===== src/rtl/btb_predictor.sv =====
// Direct-mapped branch target buffer with 2-bit counters. Prediction and mispredict are combinational (0 cycles).
// Table and counter updates take effect on the next clock edge. There is no backpressure: one update is accepted per cycle.
module btb_predictor #(
  parameter int INDEX_W = 4
) (
  input  logic        i_clk,
  input  logic        i_rst_n,
  input  logic [31:0] i_pc_IF,
  output logic        o_pred_taken,
  output logic [31:0] o_pred_target,
  input  logic        i_upd_valid,
  input  logic [31:0] i_pc_EX,
  input  logic        i_taken_EX,
  input  logic [31:0] i_target_EX,
  input  logic        i_pred_taken_EX,
  input  logic [31:0] i_pred_target_EX,
  output logic        o_mispred,
  output logic [31:0] o_pc_redirect,
  output logic [31:0] o_br_cnt,
  output logic [31:0] o_mispred_cnt
);

  localparam int ENTRIES = 1 << INDEX_W;
  localparam int TAG_W   = 32 - INDEX_W - 2;

  logic             valid_q  [ENTRIES];
  logic [TAG_W-1:0] tag_q    [ENTRIES];
  logic [31:0]      target_q [ENTRIES];
  logic [1:0]       ctr_q    [ENTRIES];

  logic [31:0] br_cnt_q;
  logic [31:0] mispred_cnt_q;

  logic [INDEX_W-1:0] if_idx;
  logic [TAG_W-1:0]   if_tag;
  logic               if_hit;
  logic [INDEX_W-1:0] ex_idx;
  logic [TAG_W-1:0]   ex_tag;
  logic               ex_hit;
  logic [1:0]         ctr_nxt;
  logic               unused_pc_lsb;

  assign unused_pc_lsb = ^{i_pc_IF[1:0], i_pc_EX[1:0]};

  assign if_idx = i_pc_IF[INDEX_W+1:2];
  assign if_tag = i_pc_IF[31:INDEX_W+2];
  assign ex_idx = i_pc_EX[INDEX_W+1:2];
  assign ex_tag = i_pc_EX[31:INDEX_W+2];

  // Reads see the registered table only, so a same-cycle update to the same index is not forwarded.
  assign if_hit = valid_q[if_idx] && (tag_q[if_idx] == if_tag);
  assign ex_hit = valid_q[ex_idx] && (tag_q[ex_idx] == ex_tag);

  assign o_pred_taken  = if_hit & ctr_q[if_idx][1];
  assign o_pred_target = o_pred_taken ? target_q[if_idx] : i_pc_IF + 32'd4;

  assign o_mispred = i_upd_valid &
                     ((i_taken_EX != i_pred_taken_EX) |
                      (i_taken_EX & (i_target_EX != i_pred_target_EX)));
  assign o_pc_redirect = i_taken_EX ? i_target_EX : i_pc_EX + 32'd4;

  assign o_br_cnt      = br_cnt_q;
  assign o_mispred_cnt = mispred_cnt_q;

  always_comb begin
    ctr_nxt = ctr_q[ex_idx];
    if (i_taken_EX && ctr_q[ex_idx] != 2'b11)
      ctr_nxt = ctr_q[ex_idx] + 2'b01;
    else if (!i_taken_EX && ctr_q[ex_idx] != 2'b00)
      ctr_nxt = ctr_q[ex_idx] - 2'b01;
  end

  always_ff @(posedge i_clk or negedge i_rst_n) begin
    if (!i_rst_n) begin
      for (int i = 0; i < ENTRIES; i++) begin
        valid_q[i]  <= 1'b0;
        tag_q[i]    <= '0;
        target_q[i] <= '0;
        ctr_q[i]    <= 2'b01;
      end
    end else if (i_upd_valid) begin
      if (ex_hit) begin
        ctr_q[ex_idx] <= ctr_nxt;
        if (i_taken_EX)
          target_q[ex_idx] <= i_target_EX;
      end else if (i_taken_EX) begin
        // Taken miss replaces whatever alias occupied the slot, starting weakly taken.
        valid_q[ex_idx]  <= 1'b1;
        tag_q[ex_idx]    <= ex_tag;
        target_q[ex_idx] <= i_target_EX;
        ctr_q[ex_idx]    <= 2'b10;
      end
    end
  end

  always_ff @(posedge i_clk or negedge i_rst_n) begin
    if (!i_rst_n) begin
      br_cnt_q      <= '0;
      mispred_cnt_q <= '0;
    end else if (i_upd_valid) begin
      br_cnt_q <= br_cnt_q + 32'd1;
      if (o_mispred)
        mispred_cnt_q <= mispred_cnt_q + 32'd1;
    end
  end

endmodule


===== config.mk =====
export PLATFORM = asap7
export DESIGN_NAME = btb_predictor
export DESIGN_NICKNAME = d
export VERILOG_FILES = /design/src/rtl/btb_predictor.sv
export SDC_FILE = /design/constraint.sdc
export NUM_CORES = 2
export LEC_CHECK = 0
export ABC_CLOCK_PERIOD_IN_PS = 1680
export BUFFER_PORTS_ARGS = -buffer_cell BUFx4_ASAP7_75t_R
export CELL_PAD_IN_SITES_DETAIL_PLACEMENT = 0
export CELL_PAD_IN_SITES_GLOBAL_PLACEMENT = 2
export CORE_ASPECT_RATIO = 1.25
export CORE_UTILIZATION = 43
export CORNER = WC
export CTS_CLUSTER_DIAMETER = 5
export DETAILED_ROUTE_END_ITERATION = 16
export HOLD_SLACK_MARGIN = 8.0
export PLACE_DENSITY_LB_ADDON = 0.1
export SYNTH_ARGS = -nofsm -noshare
export SYNTH_HDL_FRONTEND = slang
export SYNTH_SLANG_ARGS = --single-unit

===== constraint.sdc =====
# times in ps, capacitances in fF
create_clock -name i_clk -period 1680 [get_ports i_clk]
set_clock_uncertainty 5 [all_clocks]
set_input_delay 420 -clock i_clk [delete_from_list [all_inputs] [get_ports i_clk]]
set_output_delay 420 -clock i_clk [all_outputs]
set_load 1 [all_outputs]

; Yosys cells after proc, flatten, opt, wreduce, memory -nomap -nowiden
; Cells that the tools add are included.
[op_classes]
magnitude_cmp = 3
add_sub_neg = 6
bitwise_logic = 11
mux = 38
reduce_logical = 12
n_eq_ne = 5
[op_table]
columns = op, count
row1 = $bwmux W512, 1
row2 = $bwmux W416, 1
row3 = $mux W32, 7
row4 = $bmux W26 S4, 2
row5 = $mux W26, 5
row6 = $bmux W32 S4, 1
row7 = $demux W32 S4, 1
row8 = $demux W26 S4, 1
row9 = $add A32 B1 Y32 const B, 2
row10 = $add A32 B3 Y32 const B, 2
row11 = $eq A26 B26 Y1, 2
row12 = $bwmux W32, 1
row13 = $ne A32 B32 Y1, 1
row14 = $or A16 B16 Y16, 2
row15 = $and A16 B16 Y16, 1
row16 = $bmux W2 S4, 2
row17 = $not A16 Y16, 1
row18 = $mux W2, 7
row19 = $ge A5 B5 Y1 const B, 2
row20 = $not A4 Y5, 2
row21 = $bmux W1 S4, 2
row22 = $demux W2 S4, 1
row23 = $reduce_and A2 Y1, 3
row24 = $logic_and A1 B1 Y1, 5
row25 = other kinds (13), 20
[word_totals]
elab_cells = 141
register_bits = 1040

; Longest topological paths before layout
[logic_depth]
ltp_word = 10
ltp_mapped = 16

; Least setup slack after synthesis
; OpenSTA, ideal clock, no wires.
[synth_path]
kind = input to output
start = input i_pc_IF[2]
end = output o_pred_target[10]
t_arrival_ps = 1073.5
required_ps = 1255.0
n_path_buf = 4
path_slack_ps = 181.5
stages = 14
path_cell_list = BUFx3 -> BUFx3 -> NAND2x1 -> OA211x2 -> OA33x2 -> NAND2x1 -> XNOR2x2 -> OR5x1 -> OR5x1 -> OR5x1 -> BUFx3 -> BUFx3 -> OR3x1 -> OA21x2
[synth_via]
elab_chain_len = 8
word_cells_on_any_way = 18
[synth_rtl]
columns = item, line_no
row1 = "start, declared", 8  ; input logic [31:0] i_pc_IF,
row2 = $not A4 Y5 (not written as such), "51, 54, 55"
row3 = $bmux W26 S4, 51  ; assign if_hit = valid_q[if_idx] && (tag_q[if_idx] == if_tag);
row4 = $mux W26 (not written as such) (2 in series), 51
row5 = $eq A26 B26 Y1, 51
row6 = $logic_and A1 B1 Y1, 51
row7 = $and A1 B1 Y1, 54  ; assign o_pred_taken = if_hit & ctr_q[if_idx][1];
row8 = $mux W32 *, 55  ; assign o_pred_target = o_pred_taken ? target_q[if_idx] : i_pc_IF + 32'd4;
row9 = "end, declared", 10  ; output logic [31:0] o_pred_target,
; Mark *: on every way between the ends. The rest lies on a longest branch, timed or not. The select of a mux whose other input is x is not followed.

; Final worst setup path
[layout_path]
start = input i_pc_IF[2]
end = output o_pred_target[8]
; The elaborated chain is that of the path after synthesis.

==> flow_summary.json <==
{
  "ys_seq_elements": 1040,
  "crit_type": "in2out",
  "setup_viol_count_final": 0,
  "min_path_type": "reg2reg",
  "min_period_ps": 1676,
  "dr_total_vias": 76800,
  "report.final.slew_viol_count": 12,
  "violations": "slew limit",
  "post-place-cells": 8399,
  "maximum_resistive_drop_on_vdd_v": 0.00123,
  "first_global_vias": 63100,
  "grt_usage": 0.169,
  "dieHeight_um": 54.1,
  "core_area_um2": 2160,
  "reg2reg_to": "tag_q[326]",
  "pin_count": 263,
  "synth.lib_cells_used.distinct": 46,
  "tightestPinTransition_ps": 325,
  "p_per_area_nw_per_um2": 2230,
  "crit-reg2reg-launch": "tag_q[113]",
  "maxCapViolCount": 0,
  "post_synth_instance_area_um2": 932,
  "post-route-drc-count": 0,
  "die-width_um": 43.6,
  "post_drt_via_cell_ratio": 8.82,
  "path_clk_slew_ps": 17,
  "postRouteWirelength_um": 34400,
  "crit_path_end_kind": "output port",
  "finalWeightedCongestion": 0.629,
  "r2r.worst_path.cells": 12,
  "fmaxAchievable_ghz": 0.597,
  "worst_setup_path_startpoint": "i_pc_IF[2]",
  "tritoncts": "built",
  "fp-row-count": 192,
  "worst_ep_arrival_time_ps": 1251,
  "yosysWarningCount": 1,
  "netlist.top_cell.by_area": "DFFASRHQNx1",
  "finalCritPeriodShare": 0.998,
  "post_route_cells_drive_above_1_share": 0.261,
  "final.fill_count": 11500,
  "r2r_setup_slack_ps": 805,
  "cts_root_buffer": "BUFx16f",
  "yosys.cell_count.top_type": "DFFASRHQNx1",
  "hold_path_end": "ctr_q[26]",
  "leakage_nw": 11000,
  "cts_hold_repair.buffers": 0,
  "worst-endpoint-required_ps": 1255,
  "port-buffer-count": 262,
  "clock_buffers_created_by_tritoncts": 170,
  "post_drt_wl_per_cell_um": 3.96,
  "path_max_fanout": 44,
  "slew-limit-headroom": -0.0160,
  "final_critical_path_setup_slack_ps": 4.13,
  "area.growth.synth_to_final_pct": 16.1,
  "cts.sink_count": 1040,
  "synth_top_cells_by_area": "DFFASRHQNx1 (42%), AO21x1 (9.6%), OA211x2 (7.5%), NAND2x1 (6.3%), AND3x1 (5.1%)",
  "synthCells": 7048,
  "worstSkewPairLatency_ps": 169,
  "initialDrtViolationCount": 2146,
  "multi_input_comb_area_um2": 459,
  "finish.cell_count_without_fillers": 8700,
  "initial_core_util": 0.432,
  "totalNegativeSetupSlack_ps": 0,
  "hp-start": "ctr_q[26]",
  "synth_seq_area_share": 0.423,
  "n_antenna_cell": 0,
  "detailedPlace.worstSlack_ps": 0.265,
  "placedInstanceArea_um2": 992,
  "cts-root-to-sink-buffers": 4,
  "drtPass1Iterations": 5,
  "post_synth_most_frequent_cells": "DFFASRHQNx1 (1040), AO21x1 (1019), INVx1 (691)",
  "whs_path_depth": 1,
  "final_core_util": 0.502,
  "route.antenna.remaining_nets": 0,
  "synth_async_sr_flop_share": 1.00,
  "run_status": "finished with violations",
  "cts_max_level": 4,
  "startpoint_type_of_the_worst_setup_path": "input pin",
  "syn_area_per_cell_um2": 0.132,
  "num-nets-final": 8223,
  "dp.final_hpwl_um": 21700,
  "synth_flop_cell": "DFFASRHQNx1",
  "globalRouteOverflowTotal": 0,
  "final_cell_area_um2": 1080,
  "grt_max_degree": 79,
  "wire_length_of_the_first_global_routing_pass_um": 46600,
  "hold_violations": 0,
  "synth_top_area_share": 0.423,
  "grt_setup_unrepaired": "false",
  "seqCellArea_um2": 394,
  "die_area_um2": 2360
}
[worst max path at each step]
stage	to	slack [ps]
final	o_pred_target[8]	4
after global routing	o_pred_target[31]	0.1
after CTS	o_pred_target[8]	11
after detailed placement	o_pred_target[8]	0.3
after global placement	o_pred_target[8]	11
after floorplan	o_pred_target[10]	181
[power by group]
group          switching (mW)  leakage [nW]  internal [mW]  total [mW]
logic                   0.232          6610          0.242       0.481
clock network           0.327          1920          0.862        1.19
registers              0.0891          2490          0.647       0.739
[what timing repair did]
action / 4_1_cts / 5_1_grt
endpoints found under the setup margin: 1 / 13
gates resized for setup: 1 / 7
setup buffers: 0 / 0
[metal layers]
metal / vias up / track usage / wire length [µm]
M3: 6116 / 0.364 / 17600
M7: - / 0.0000234 / 8
M6: 4 / 0.0000261 / 7
M4: 732 / 0.0459 / 4080
M1: 25000 / - / -
M2: 44900 / 0.376 / 11600
M5: 13 / 0.0365 / 1120
[stage by stage]
stage          power [mW]  hold WS (ps)
4_1_cts              2.41          79.3
6_report             2.41          80.8
2_1_floorplan        1.11          73.9
3_5_place_dp         1.22          76.9
5_1_grt              2.47          80.5
3_3_place_gp         1.22          78.5
[cell type report]
| type | count | share of cell area |
|---|---|---|
| tie | 1040 | 0.0420 |
| inverter | 692 | 0.0284 |
| multi-input combinational | 4669 | 0.424 |
| clock inverter | 88 | 0.00869 |
| tap | 481 | 0.0130 |
| clock buffer | 213 | 0.0739 |
| timing repair buffer | 477 | 0.0456 |
| sequential | 1040 | 0.364 |
[logic make-up (layout without fill, tap and decap cells)]
kind of cell | after synthesis | after routing | synth area share
compound gates | 2057 | 2057 | 0.229
xor+xnor | 147 | 147 | 0.0253
fa+ha+maj | 2 | 2 | 0.000282
buf+inv | 1338 | 1470 | 0.0849
flops | 1040 | 1040 | 0.423
other cells | 1 | 1040 | 0.0000469
simple gates | 2463 | 2463 | 0.238
[cells in the final DEF (no fill, tap or decap), drive strengths merged, types with 2 or more instances in the layout]
cell type  synthesis  layout
AND2             385     385
MAJ                2       2
AO22              16      16
OA22               4       4
NOR3              28      28
AND5              21      21
OR5               26      26
AOI21            139     139
AO33               8       8
OA31               2       2
NAND3             12      12
NAND2            668     668
XNOR2            103     103
BUF              646     690
OAI22             17      17
OA211            603     603
TIEHI              1    1040
OA33              18      18
OR3              278     278
OA21             107     107
AO21            1020    1020
AOI211            28      28
AO32               5       5
OAI21             63      63
OR4               45      45
AOI22             21      21
OR2               64      64
AND4              36      36
CKINVDC            0       6
XOR2              44      44
AND3             542     542
AOI221             2       2
INV              692     774
NOR2             358     358
DFFASRHQN       1040    1040
[state kept, by name, indices dropped and copies added (netlist names)]
name / flops
tag_q: 416
o_mispred_cnt: 32
o_br_cnt: 32
ctr_q: 32
valid_q: 16
target_q: 512
[worst max-delay path: stages]
cell     delay, ps
BUFx12          42
BUFx6f          57
OA211x2         89
OR3x1           54
AND4x1          32
AO21x1          44
OR5x1           71
OR5x1           85
OR5x1           83
BUFx6f          39
BUFx3           58
OR3x1           55
OA21x2          29
BUFx4           40
No activity file was read; power rests on OpenSTA's default activity.
